===== config.mk =====
export PLATFORM = asap7
export DESIGN_NAME = mem_arbiter
export DESIGN_NICKNAME = d
export VERILOG_FILES = /design/src/rtl/mem_arbiter.sv
export SDC_FILE = /design/constraint.sdc
export NUM_CORES = 1
export LEC_CHECK = 0
export BUFFER_PORTS_ARGS = -buffer_cell BUFx2_ASAP7_75t_R
export CORE_MARGIN = 1
export CORE_UTILIZATION = 41
export CORNER = WC
export DETAILED_ROUTE_END_ITERATION = 12
export PLACE_DENSITY = 0.79
export SKIP_LAST_GASP = 1
export SYNTH_ARGS = -nofsm -noshare
export SYNTH_HDL_FRONTEND = slang
export SYNTH_SLANG_ARGS = --single-unit

===== constraint.sdc =====
# times in ps, capacitances in fF
create_clock -name CLK -period 380 [get_ports CLK]
set_input_delay 76 -clock CLK [delete_from_list [all_inputs] [get_ports CLK]]
set_output_delay 76 -clock CLK [all_outputs]
set_load 2 [all_outputs]

===== src/rtl/mem_arbiter.sv =====
// Two-port round-robin arbiter sharing one memory between an instruction cache and a data cache.
// The memory request for a grant is latched on entry and held unchanged until the memory completes.
module mem_arbiter #(
  parameter int unsigned ADDR_W = 28,
  parameter int unsigned DATA_W = 128
) (
  input  logic              CLK,
  input  logic              RESET,
  input  logic              I_READ,
  input  logic [ADDR_W-1:0] I_ADDRESS,
  output logic [DATA_W-1:0] I_READDATA,
  output logic              I_BUSYWAIT,
  input  logic              D_READ,
  input  logic              D_WRITE,
  input  logic [ADDR_W-1:0] D_ADDRESS,
  input  logic [DATA_W-1:0] D_WRITEDATA,
  output logic [DATA_W-1:0] D_READDATA,
  output logic              D_BUSYWAIT,
  output logic              MEM_READ,
  output logic              MEM_WRITE,
  output logic [ADDR_W-1:0] MEM_ADDRESS,
  output logic [DATA_W-1:0] MEM_WRITEDATA,
  input  logic [DATA_W-1:0] MEM_READDATA,
  input  logic              MEM_BUSYWAIT
);

  typedef enum logic [2:0] {
    IDLE    = 3'd0,
    GRANT_I = 3'd1,
    GRANT_D = 3'd2,
    DONE_I  = 3'd3,
    DONE_D  = 3'd4
  } state_t;

  state_t            state, state_nxt;
  logic              last_d, last_d_nxt;   // 1: data port was granted most recently
  logic              req_i, req_d;
  logic              mem_read_nxt, mem_write_nxt;
  logic [ADDR_W-1:0] mem_addr_nxt;
  logic [DATA_W-1:0] mem_wdata_nxt;

  assign req_i = I_READ;
  assign req_d = D_READ | D_WRITE;

  assign I_BUSYWAIT = req_i & (state != DONE_I);
  assign D_BUSYWAIT = req_d & (state != DONE_D);

  // Next state, round-robin pointer and next memory request
  always_comb begin
    state_nxt     = state;
    last_d_nxt    = last_d;
    mem_read_nxt  = 1'b0;
    mem_write_nxt = 1'b0;
    mem_addr_nxt  = '0;
    mem_wdata_nxt = '0;

    unique case (state)
      IDLE: begin
        if (req_i && (!req_d || last_d)) begin
          state_nxt  = GRANT_I;
          last_d_nxt = 1'b0;
        end else if (req_d) begin
          state_nxt  = GRANT_D;
          last_d_nxt = 1'b1;
        end
      end
      GRANT_I: if (!MEM_BUSYWAIT) state_nxt = DONE_I;
      GRANT_D: if (!MEM_BUSYWAIT) state_nxt = DONE_D;
      DONE_I:  state_nxt = IDLE;
      DONE_D:  state_nxt = IDLE;
      default: state_nxt = IDLE;
    endcase

    // A grant keeps the request it latched on entry, even if the requester withdraws
    if (state_nxt == state && (state == GRANT_I || state == GRANT_D)) begin
      mem_read_nxt  = MEM_READ;
      mem_write_nxt = MEM_WRITE;
      mem_addr_nxt  = MEM_ADDRESS;
      mem_wdata_nxt = MEM_WRITEDATA;
    end else if (state_nxt == GRANT_I) begin
      mem_read_nxt  = 1'b1;
      mem_addr_nxt  = I_ADDRESS;
    end else if (state_nxt == GRANT_D) begin
      mem_write_nxt = D_WRITE;
      mem_read_nxt  = ~D_WRITE;
      mem_addr_nxt  = D_ADDRESS;
      mem_wdata_nxt = D_WRITEDATA;
    end
  end

  // State, pointer and memory request registers
  always_ff @(posedge CLK or negedge RESET) begin
    if (!RESET) begin
      state         <= IDLE;
      last_d        <= 1'b0;
      MEM_READ      <= 1'b0;
      MEM_WRITE     <= 1'b0;
      MEM_ADDRESS   <= '0;
      MEM_WRITEDATA <= '0;
    end else begin
      state         <= state_nxt;
      last_d        <= last_d_nxt;
      MEM_READ      <= mem_read_nxt;
      MEM_WRITE     <= mem_write_nxt;
      MEM_ADDRESS   <= mem_addr_nxt;
      MEM_WRITEDATA <= mem_wdata_nxt;
    end
  end

  // Read data capture on memory completion; a data-port write leaves D_READDATA alone
  always_ff @(posedge CLK or negedge RESET) begin
    if (!RESET) begin
      I_READDATA <= '0;
      D_READDATA <= '0;
    end else begin
      if (state == GRANT_I && !MEM_BUSYWAIT) I_READDATA <= MEM_READDATA;
      if (state == GRANT_D && !MEM_BUSYWAIT && !MEM_WRITE) D_READDATA <= MEM_READDATA;
    end
  end

endmodule

* Word-level counts from Yosys, hierarchy flattened
Cells that the tools add are included.
** Storage, ports and cells
- Register bits after elaboration :: 418
- Bits of input ports :: 318
- Output and inout bits :: 416
** Cells by class
- Equal/unequal tests :: 7
- Mux-type cells :: 15
- Bitwise operators :: 4
- Reductions and logical operators :: 13
** Operators with widths (number)
- 128-bit 2-to-1 mux :: 2
- 28-bit 2-to-1 mux :: 2
- 3-bit 2-to-1 mux :: 4
- 3-bit case mux with 3 select lines :: 1
- 3-bit by 1-bit equality test with 1-bit output (second input constant) :: 2
- 3-bit by 2-bit equality test with 1-bit output (second input constant) :: 2
- 1-bit 2-to-1 mux :: 6
- 1-bit logical AND :: 5
- 3-bit equality test :: 1
- 1-bit logical NOT :: 3
- 3-bit logical NOT :: 1
- 3-bit by 2-bit inequality test with 1-bit output (second input constant) :: 1
- 3-bit inequality test (second input constant) :: 1
- 1-bit AND :: 2
- 1-bit logical OR :: 2
- 2-bit AND reduction :: 1
- 2-bit nonzero test :: 1
- 1-bit NOT :: 1
- 1-bit bitwise OR :: 1

* Longest topological paths before layout
Gate-level depths: netlist (run 1).
- Depth after elaboration :: 9
- Depth in mapped cells :: 6

* Worst setup path after synthesis (run 1)
Ideal clock, no wire load.
- Path type :: reg-to-reg
- Start :: register state[0]
- End :: register MEM_WRITE
- Setup time :: 34.4 ps
- Arrival :: 353.4 ps
- Data required time :: 345.6 ps
- Path slack :: -7.8 ps
- Stages on the path, launching flop included :: 6
- Path buffers :: 2
- Clock period less this slack :: 387.8 ps
- Cell sequence :: DFFASRHQNx1 > XOR2x2 > AND3x1 > BUFx3 > BUFx3 > AO22x2
** On the way
- Cells in the longest elaborated chain, start to end :: 6
- Elaborated cells between the ends (all ways) :: 15
- Those cells by class :: eq/ne: 5; mux: 7; reduce/logical: 3
** Ends and longest elaborated chain
- start, declared :: line 35 : state_t state, state_nxt;
- start signal, assigned :: line 101 : state <= state_nxt;
- 3-bit 2-to-1 mux :: line 62 : end else if (req_d) begin
- 3-bit 2-to-1 mux :: line 59 : if (req_i && (!req_d || last_d)) begin
- 3-bit case mux with 3 select lines :: line 57 : unique case (state)
- 3-bit by 2-bit equality test with 1-bit output :: line 83 : end else if (state_nxt == GRANT_D) begin
- 1-bit 2-to-1 mux :: line 83
- 1-bit 2-to-1 mux :: line 80 : end else if (state_nxt == GRANT_I) begin
- end signal, assigned :: line 104 : MEM_WRITE <= mem_write_nxt;
- end, declared :: line 20 : output logic MEM_WRITE,
Parallel ways exist; a longest one is shown, timed or not.
A chain may end at the register's enable or synchronous reset.

* Worst setup path after layout (run 1)
- Start :: register state[0]
- End :: register MEM_ADDRESS[22]
** On the way
- Cells in the longest elaborated chain, start to end :: 6
- Elaborated cells between the ends (all ways) :: 15
- Those cells by class :: eq/ne: 5; mux: 7; reduce/logical: 3
** Ends and longest elaborated chain
- 3-bit 2-to-1 mux :: line 62
- 3-bit 2-to-1 mux :: line 59
- 3-bit case mux with 3 select lines :: line 57
- 3-bit by 2-bit equality test with 1-bit output :: line 83
- 28-bit 2-to-1 mux :: line 83
- 28-bit 2-to-1 mux :: line 80
- end signal, assigned :: line 105 : MEM_ADDRESS <= mem_addr_nxt;
- end, declared :: line 21 : output logic [ADDR_W-1:0] MEM_ADDRESS,
Parallel ways exist; a longest one is shown, timed or not.

==> summary.txt, run 1 <==
Synthesis
  • Avg Inst Size Synth: around 0.16 sq um
  • Share of the synthesized area in the top cell type: between 60% and 70%
  • Syn Inst Count: ~1700
  • Area contributors post-synth: DFFASRHQNx1, AO21x1, INVx1
  • Yosys reg bits: roughly 420
  • Post-synth top area cell: DFFASRHQNx1
  • Mapped Area: 261 sq um
  • Post-synthesis sequential area ratio: 60.7%
  • Yosys cell types: 23
  • Yosys warns: 1

GRT
  • GR Overflow Total: 0
  • Vias in the first global route: 23700
  • Global-route wire length before repair: 14.2 mm
  • GRT Total Usage: ~15%
  • Largest net degree at the start of global routing: 55

STA
  • Worst slew pin tran: approximately 140 ps
  • RSZ-0062 raised after global routing: true
  • Final setup viols: around 450
  • Final WS setup: -99.4 ps
  • Max Clk Rate: 2090 MHz
  • Slew HR: 56.0%
  • Final Max Tran Viols: 0
  • Final hold viol count: 0
  • Tmin final: roughly 480 ps
  • Final period utilization: 126%
  • Clock skew: 15.2 ps

Routing
  • DRT Pass-1 Iters: 4
  • Total number of vias: roughly 27000
  • Starting DRT DRC Count: 833
  • Vias/cell: approximately 7.3
  • Antenna Nets Post-Route: 0
  • Routed Wire Length: ~11 mm
  • Post-route DRC violation count: 0
  • WL/cell: ~2.9 um

Critical path
  • Crit path launch type: flip-flop
  • Crit-path cells: BUFx3, BUFx2, BUFx6f, BUFx6f, AND3x1, OA211x2, BUFx6f, BUFx6f, BUFx12f, AO222x2
  • CP arrival: 605 ps
  • Crit path largest cell delay: slightly below 100 ps
  • CP bufs+invs: 7
  • Crit Path Max Fanout: 11
  • Slowest library cell on the worst path: DFFASRHQNx1
  • Critical setup path kind: reg2reg
  • Family with the most delay on the worst path: buffers and inverters
  • CP required: between 500 and 600 ps
  • CP most frequent cell: BUFx6f
  • Crit. End Element: flip-flop

Power and ir drop
  • Logic pwr share: 54.9%
  • Internal power: 3.42 mW
  • Power Dens Cells: approximately 13000 nW/um^2
  • Clk pwr share: approximately 14%
  • Switch share: 37.6%
  • Total leakage power: about 4700 nW
  • Psw: between 2 and 2.5 mW
  • Max VDD drop: 4860 uV
  • Flop pwr share: a little over 30%

Die
  • Chip width: approximately 27 um
  • FP Rows: 93
  • Die Area: between 700 and 800 sq um
  • Core area: around 630 sq um
  • IO Pins: about 730
  • Starting Density: about 41%
  • Die Span Y: 27.2 um

Status
  • Status: finished, violations left
  • Failing checks: negative setup slack

Clocking
  • Longest Clk Path Bufs: 3
  • CTS tree: done
  • Cts bufs inserted: 24
  • Clock sinks: 418
  • Clock latency on the worst-skew pair: approximately 140 ps
  • H-tree depth: 1
  • Clk slew on worst S/H paths: between 20 and 30 ps
  • Root Driver: BUFx8

Final layout
  • Final nets: 3719
  • Fillers: 2357
  • Sequential standard cell area: between 150 and 200 sq um
  • Multi-input gate area: between 70 and 80 sq um
  • Non-Filler Instances: between 3000 and 4000
  • # diodes: 0
  • Layout area overhead: 57.9%
  • Share of cells above drive strength 1: between 40 and 50%

Place
  • DP HPWL: 6.43 mm
  • Place WS: -18.0 ps
  • Global placement routability congestion: between 0.6 and 0.7
  • Port bufs: around 730
  • DP Cell Count: between 3000 and 4000

Worst hold path
  • Tightest Hold Check Type: in2reg

Run
  • Max Cap Violations: 0
## cells by family (layout without fill, tap and decap cells)
kind of cell	Yosys count	after routing	synth area share, %
XOR/XNOR	1	1	0.0615
flip-flops	418	418	60.7
AO/OA/AOI/OAI	418	418	17.8
other	1	418	0.0168
AND/OR/NAND/NOR	275	275	9.95
buffers and inverters	557	1889	11.4
## final timing paths
check / cells past startpoint / startpoint / slack (ps) / end
worst max register to register: 10 / state[0] / -99 / MEM_ADDRESS[22]
max in group asynchronous: 3 / RESET / 291 / MEM_WRITEDATA[71]
worst min-delay path: 3 / D_ADDRESS[26] / 7 / MEM_ADDRESS[26]
worst max-delay path: 10 / state[0] / -99 / MEM_ADDRESS[22]
min in group asynchronous: 3 / RESET / 8 / I_READDATA[9]
worst min register to register: 1 / D_READDATA[0] / 88 / D_READDATA[0]
## power by group through the flow
stage          clock (mW)  combinational (mW)  sequential (mW)
2_1_floorplan           0                1.49             1.69
3_3_place_gp            0                2.28             1.70
3_5_place_dp            0                2.31             1.71
4_1_cts             0.759                2.64             1.69
5_1_grt             0.795                3.08             1.72
6_report            0.771                3.01             1.71
## layout by cell type (no fill, tap or decap), types with 2 or more instances in the layout
cell type    count
BUFx2         1238
DFFASRHQNx1    418
TIEHIx1        418
INVx1          416
AO21x1         257
AND3x1         129
AND4x1         129
AO22x2         128
BUFx12f         88
BUFx6f          64
AO222x2         28
BUFx16f         23
BUFx3           23
BUFx8            7
BUFx5            6
INVx2            5
BUFx10           5
AND2x2           4
OR3x1            3
INVx4            3
AND2x4           2
OA211x2          2
NOR2x2           2
INVx3            2
INVx5            2
BUFx4f           2
BUFx4            2
## registers in the layout, indices dropped and copies added, names as in the netlist
| signal | count |
|---|---|
| D_READDATA | 128 |
| I_READDATA | 128 |
| MEM_WRITEDATA | 128 |
| MEM_ADDRESS | 28 |
| state | 3 |
| MEM_READ | 1 |
| MEM_WRITE | 1 |
| last_d | 1 |
## metrics by stage
stage          util (%)  hold WS [ps]  setup TNS (ps)  instance area (sq um)  power, mW
2_1_floorplan         -          47.8               0                    279       3.18
3_3_place_gp       54.0          87.2           -1157                    341       3.99
3_5_place_dp       54.0          86.7           -1415                    341       4.02
4_1_cts            62.8         0.263          -14314                    397       5.09
5_1_grt            65.2        -0.547          -30682                    412       5.60
6_report           65.2          7.08          -25105                    412       5.49
## worst min-delay path, delay by kind of cell
kind | cells | cell delay (ps)
AOI/OAI and AO/OA | 1 | 44
buffers and inverters | 2 | 51
## area by class of cell
type | instances | share of cell area, %
Multi-Input combinational cell | 694 | 17.8
Inverter | 421 | 4.49
Clock buffer | 34 | 2.14
Timing Repair Buffer | 1424 | 30.7
Tap cell | 233 | 1.65
Clock inverter | 10 | 0.290
Sequential cell | 418 | 38.5
Tie cell | 418 | 4.44
## synthesized netlist by cell type
cell type    instances
BUFx3               32
OR5x1                1
BUFx6f              10
XOR2x2               1
AND3x1             130
AND4x1             129
AO222x2             28
INVx1              421
NAND2x1              2
AOI21x1              1
OR3x1                3
TIEHIx1              1
NOR2x1               3
BUFx12f              1
OA211x2              2
BUFx2               93
AND2x2               6
AO22x1               9
AO21x1             257
OR2x2                1
AO22x2             120
AO221x1              1
DFFASRHQNx1        418
## what timing repair did
item                                   CTS  global route
pin swaps                               10            95
setup endpoints to repair              388           605
setup buffers                           29            20
hold buffers                           448            30
endpoints found under the hold margin  457            22
cloned                                  29            23
## routing by layer
| metal | GRT usage [%] | wire [um] |
|---|---|---|
| M7 | 0 | 4 |
| M6 | 0 | 0 |
| M5 | 6.49 | 879 |
| M4 | 6.53 | 2070 |
| M3 | 31.1 | 5100 |
| M2 | 32.3 | 2690 |
No activity file was read; power rests on OpenSTA's default activity.
==> run 2, diff against run 1 <==
RECOVER_POWER = 50   (was unset)
==> run 2 against run 1 <==
  * The run ends with max-slew violations, negative setup slack unresolved
  * Combinational power barely moved
  * First-iteration DRC count fell by 0.24%
  * Fmax barely moved
  * Clock skew fell by 1.4 ps
  * Via count fell by 0.19%
  * Routed wire length barely moved
  * Sequential share of layout area rose by 0.064 points
  * Critical endpoint unchanged
  * Highest routed layer unchanged
==> summary.txt, run 2 (synthesized netlist as in run 1, its figures left out) <==
Critical path
  • CP most frequent cell: BUFx6f
  • Crit Path Max Fanout: 11
  • Crit path largest cell delay: approximately 96 ps
  • Crit path launch type: flip-flop
  • CP bufs+invs: 7
  • Slowest library cell on the worst path: DFFASRHQNx1
  • Crit-path cells: BUFx3, BUFx2, BUFx6f, BUFx6f, AND3x1, OA211x2, BUFx6f, BUFx6f, BUFx12f, AO222x2
  • Critical setup path kind: reg2reg
  • CP arrival: 605 ps
  • Family with the most delay on the worst path: buffers and inverters
  • CP required: between 500 and 600 ps
  • Crit. End Element: flip-flop

GRT
  • GRT Total Usage: between 15 and 20%
  • Global-route wire length before repair: 14.2 mm
  • M3 Usage GRT: between 30 and 40%
  • M4 usage: around 6.5%
  • Most crowded layer after global routing: M2
  • Vias in the first global route: between 20000 and 25000
  • GR Overflow Total: 0
  • Largest net degree at the start of global routing: between 50 and 60
  • M2 GRT Util: approximately a third

Place
  • Global placement routability congestion: about 0.66
  • Place WS: -18.0 ps
  • DP Cell Count: 3033
  • DP HPWL: ~6.4 mm
  • Port bufs: 733

Clocking
  • Clock sinks: between 400 and 500
  • Cts bufs inserted: 24
  • Longest Clk Path Bufs: 3
  • CTS tree: done
  • Clock latency on the worst-skew pair: between 100 and 150 ps
  • Root Driver: BUFx8
  • Clk slew on worst S/H paths: around 26 ps
  • H-tree depth: 1

Final layout
  • Fillers: between 2000 and 2500
  • Commonest non-fill, non-tap cells in the layout: BUFx2, DFFASRHQNx1, TIEHIx1
  • Commonest non-fill, non-tap cell in the layout: BUFx2
  • Non-Filler Instances: between 3000 and 4000
  • Largest regs: D_READDATA (128), I_READDATA (128), MEM_WRITEDATA (128)
  • Layout area overhead: 57.6%
  • Multi-input gate area: 73.2 sq um
  • Final nets: ~3700
  • Sequential standard cell area: 158 sq um
  • # diodes: 0
  • Share of cells above drive strength 1: between 40% and 50%

STA
  • Setup TNS: -25097 ps
  • Clock skew: around 14 ps
  • Final Max Tran Viols: slightly below 80
  • Final setup viols: 448
  • Max Clk Rate: about 2100 MHz
  • Worst slew pin tran: approximately 330 ps
  • RSZ-0062 raised after global routing: true
  • Tmin final: between 400 and 500 ps
  • Final WS setup: -99.5 ps
  • Final hold viol count: 0
  • Final period utilization: 126%
  • Slew HR: -2.79%

Routing
  • Wl on M2: roughly 2.7 mm
  • M3 wire length: ~5.1 mm
  • WL M4: between 2 and 2.5 mm
  • DRT Pass-1 Iters: 4
  • Vias/cell: 7.30
  • WL/cell: approximately 2.9 um
  • Routed Wire Length: 10.7 mm
  • Total number of vias: roughly 27000
  • Antenna Nets Post-Route: 0
  • Post-route DRC violation count: 0
  • Starting DRT DRC Count: 831

Die
  • Die Span Y: approximately 27 um
  • IO Pins: approximately 730
  • FP Rows: 93
  • Core area: 632 sq um
  • Die Area: ~740 sq um
  • Chip width: ~27 um
  • Starting Density: approximately two fifths

Status
  • Status: finished, violations left
  • Failing checks: max-slew violations, negative setup slack

Power and ir drop
  • Power Dens Cells: between 10000 and 15000 nW/um^2
  • Total leakage power: 4660 nW
  • Max VDD drop: around 5000 uV

Run
  • Max Cap Violations: 0

Worst hold path
  • Tightest Hold Check Type: in2reg
==> run 2: changes by cell type in the layout (fill, tap and decap cells not counted) <==
cell    change
BUFx8       -1
BUFx3       -1
BUFx2      +11
BUFx6f      -6
BUFx5       -3
==> run 2: worst register-to-register path: stages (launching register included) <==
cell         delay, ps
DFFASRHQNx1         96
BUFx3               39
BUFx2               31
BUFx6f              25
BUFx6f              24
AND3x1              25
OA211x2             61
BUFx6f              36
BUFx6f              32
BUFx12f             29
AO222x2             70
==> run 2: power by group <==
group / switching, mW / internal, mW
sequential: 0.148 / 1.56
clock: 0.379 / 0.392
combinational: 1.54 / 1.47
total: 2.06 / 3.42
==> run 2: worst paths after layout <==
| kind | from | end | slack [ps] | cells after the start |
|---|---|---|---|---|
| max in group asynchronous | RESET | MEM_WRITEDATA[11] | 168 | 3 |
| worst min-delay path | D_ADDRESS[26] | MEM_ADDRESS[26] | 7 | 3 |
| worst min register to register | D_READDATA[0] | D_READDATA[0] | 88 | 1 |
| min in group asynchronous | RESET | I_READDATA[9] | 45 | 3 |
| worst max register to register | state[0] | MEM_ADDRESS[22] | -100 | 10 |
| worst max-delay path | state[0] | MEM_ADDRESS[22] | -100 | 10 |
==> run 2: routing by layer <==
layer,share of wire (%),vias up
M3,47,3724
M1,-,8541
M5,8.1,12
M6,0.0093,8
M4,19,677
M7,0.084,-
M2,25,13700
==> run 2: metrics by stage <==
step                      area, sq um  total power, mW  hold slack, ps  utilization [%]
after floorplan                   279             3.18            47.8                -
after global placement            341             3.99            87.2             54.0
after detailed placement          341             4.02            86.7             54.0
after CTS                         397             5.09           0.263             62.8
after global routing              411             5.60          -0.547             65.1
final                             411             5.49            7.17             65.1
==> run 2: final cells by class <==
| class | instances | area share (%) |
|---|---|---|
| sequential | 418 | 38.5 |
| multi-input combinational | 694 | 17.8 |
| inverter | 421 | 4.50 |
| tap | 233 | 1.65 |
| tie | 418 | 4.45 |
| clock buffer | 34 | 2.14 |
| clock inverter | 10 | 0.291 |
| timing repair buffer | 1424 | 30.6 |
==> run 2: what timing repair did <==
| action | in CTS | in global routing |
|---|---|---|
| gates cloned | 29 | 23 |
| setup buffers | 29 | 20 |
| endpoints found under the hold margin | 457 | 22 |
| pin swaps | 10 | 95 |
| setup endpoints to repair | 388 | 605 |
| hold buffers | 448 | 30 |
==> run 3, diff against run 2 <==
PLACE_DENSITY = 0.71   (was 0.79)
==> run 3 against run 2 <==
  * The flow finishes with violations (negative setup slack)
  * Final area decreased by 3.1%
  * Global-route usage shrank 1.1 points
  * First-iteration DRC count is 17% lower
  * Utilization shrank 2.0 points
  * Critical endpoint is now D_BUSYWAIT
==> summary.txt, run 3 (synthesized netlist as in run 1, its figures left out) <==
Power and ir drop
  • Psw: 1.91 mW
  • Final Total Pwr: just over 5 mW
  • Switch share: 37.6%
  • Max VDD drop: approximately 4600 uV
  • Logic pwr share: between 50% and 60%
  • Power Dens Cells: approximately 13000 nW/um^2
  • Total leakage power: approximately 4200 nW
  • Flop pwr share: 33.3%
  • Internal power: approximately 3.2 mW
  • Clk pwr share: about 15%

Critical path
  • R2R depth: 9
  • CP required: ~300 ps
  • Crit-path cells: BUFx3, INVx2, OR3x1, AND2x2, BUFx6f
  • Slowest library cell on the worst path: DFFASRHQNx1
  • Crit path launch type: flip-flop
  • CP Capture Point: D_BUSYWAIT
  • Worst Setup SP: state[1]
  • CP arrival: between 300 and 400 ps
  • Crit. End Element: primary output
  • Crit path largest cell delay: roughly 90 ps
  • Crit Path Max Fanout: 4
  • R2R Setup Slk: -76 ps
  • Reg2reg start: state[1]
  • Critical setup path kind: reg2out
  • Reg-to-Reg End: D_READDATA[62]

Routing
  • Wl on M2: approximately 2.6 mm
  • Total number of vias: between 20000 and 25000
  • WL M4: between 1.5 and 2 mm
  • Starting DRT DRC Count: just under 700
  • Post-route DRC violation count: 0
  • M3 wire length: around 4.4 mm
  • Vias/cell: roughly 7
  • DRT Pass-1 Iters: 4
  • WL/cell: ~2.6 um
  • Antenna Nets Post-Route: 0
  • Routed Wire Length: slightly above 9 mm

Clocking
  • Longest Clk Path Bufs: 3
  • Cts bufs inserted: 24
  • Clock latency on the worst-skew pair: 138 ps
  • CTS tree: done
  • Clk slew on worst S/H paths: 24 ps
  • Root Driver: BUFx8
  • H-tree depth: 1
  • Clock sinks: about 420

Final layout
  • Design area: about 400 sq um
  • Commonest non-fill, non-tap cells in the layout: BUFx2, DFFASRHQNx1, TIEHIx1, INVx1, AO21x1
  • Commonest non-fill, non-tap cell in the layout: BUFx2
  • Sequential standard cell area: 158 sq um
  • Final nets: around 3700
  • Non-Filler Instances: 3617
  • Multi-input gate area: roughly 73 sq um
  • Share of cells above drive strength 1: a little under half
  • Layout area overhead: 52.7%
  • Fillers: 2770
  • # diodes: 0
  • Largest regs: D_READDATA (128), I_READDATA (128), MEM_WRITEDATA (128)

GRT
  • Global-route wire length before repair: roughly 13 mm
  • GRT Total Usage: 14.3%
  • Vias in the first global route: around 23000
  • GR Overflow Total: 0
  • Largest net degree at the start of global routing: a little under 60

STA
  • Final WS setup: -89.4 ps
  • Clock skew: about 15 ps
  • Final Max Tran Viols: 0
  • Final period utilization: 124%
  • Setup TNS: -18867 ps
  • Final hold viol count: 0
  • Max Clk Rate: between 2000 and 2500 MHz
  • Tmin final: around 470 ps
  • Final setup viols: 425
  • Worst slew pin tran: between 200 and 250 ps
  • RSZ-0062 raised after global routing: true
  • Slew HR: between 30% and 40%

Status
  • Failing checks: negative setup slack
  • Status: finished, violations left

Die
  • FP Rows: 93
  • Die Area: roughly 740 sq um
  • Starting Density: about 41%
  • Chip width: around 27 um
  • Core area: ~630 sq um
  • Die Span Y: 27.2 um
  • IO Pins: ~730

Worst hold path
  • Hold Path Cell Cnt: 4
  • Tightest Hold Check Type: in2reg

Run
  • Max Cap Violations: 0

Place
  • Global placement routability congestion: 0.633
  • Cell Area, Placed: between 300 and 400 sq um
  • DP HPWL: ~6.3 mm
  • DP Cell Count: 3026
  • Port bufs: between 700 and 800
==> run 3: cell count changes in the layout (fill, tap and decap cells not counted), sizes merged <==
cell | previous run | this run
BUF | 1458 | 1421
AND3 | 130 | 131
INV | 430 | 431
==> run 3: layout make-up <==
cell class	count	area share, %
Clock inverter	11	0.304
Tie cell	418	4.59
Timing Repair Buffer	1388	28.4
Sequential cell	418	39.8
Multi-Input combinational cell	695	18.4
Inverter	421	4.63
Clock buffer	33	2.24
Tap cell	233	1.71
==> run 3: power groups by stage <==
stage	Sequential, mW	Clock (mW)	Combinational, mW
6_report	1.69	0.765	2.62
5_1_grt	1.71	0.796	2.71
4_1_cts	1.69	0.765	2.49
3_5_place_dp	1.71	0	2.29
3_3_place_gp	1.70	0	2.27
2_1_floorplan	1.69	0	1.49
==> run 3: routing by layer <==
metal / up-vias / GRT usage (%) / share of wire (%)
M1: 8473 / - / -
M2: 12900 / 30.2 / 28
M3: 2754 / 29.1 / 47
M4: 520 / 6.19 / 18
M5: 4 / 5.07 / 6.7
M6: 4 / 0.0421 / 0.021
M7: - / 0.00757 / 0.032
==> run 3: per-stage QoR <==
step | hold WS, ps | util (%) | setup WS, ps
2_1_floorplan | 47.8 | - | 1.51
3_3_place_gp | 85.5 | 53.9 | -7.59
3_5_place_dp | 86.7 | 53.9 | -12.8
4_1_cts | 0.0485 | 62.1 | -101
5_1_grt | 0.942 | 63.1 | -110
6_report | 7.83 | 63.1 | -89.4
==> run 3: critical path, delay by kind of cell (launching register included) <==
| kind | cells | cell delay, ps |
|---|---|---|
| buffers and inverters | 3 | 78 |
| DFF | 1 | 90 |
| and+or+nand+nor | 2 | 85 |
==> run 3: how the worst min path moves through the flow <==
| stage | from | end | slack (ps) |
|---|---|---|---|
| floorplan | RESET | D_READDATA[0] | 48 |
| global placement | D_READDATA[0] | D_READDATA[0] | 86 |
| detailed placement | D_READDATA[0] | D_READDATA[0] | 87 |
| CTS | D_ADDRESS[3] | MEM_ADDRESS[3] | 0.05 |
| global route | D_ADDRESS[24] | MEM_ADDRESS[24] | 0.9 |
| finish | I_READ | last_d | 8 |
==> run 3: repair_timing <==
item / in CTS / in global routing
pin swaps: 8 / 27
hold endpoints to repair: 473 / 3
cloned: 8 / 21
setup buffers: 15 / 6
setup endpoints to repair: 393 / 580
hold buffers: 494 / 3
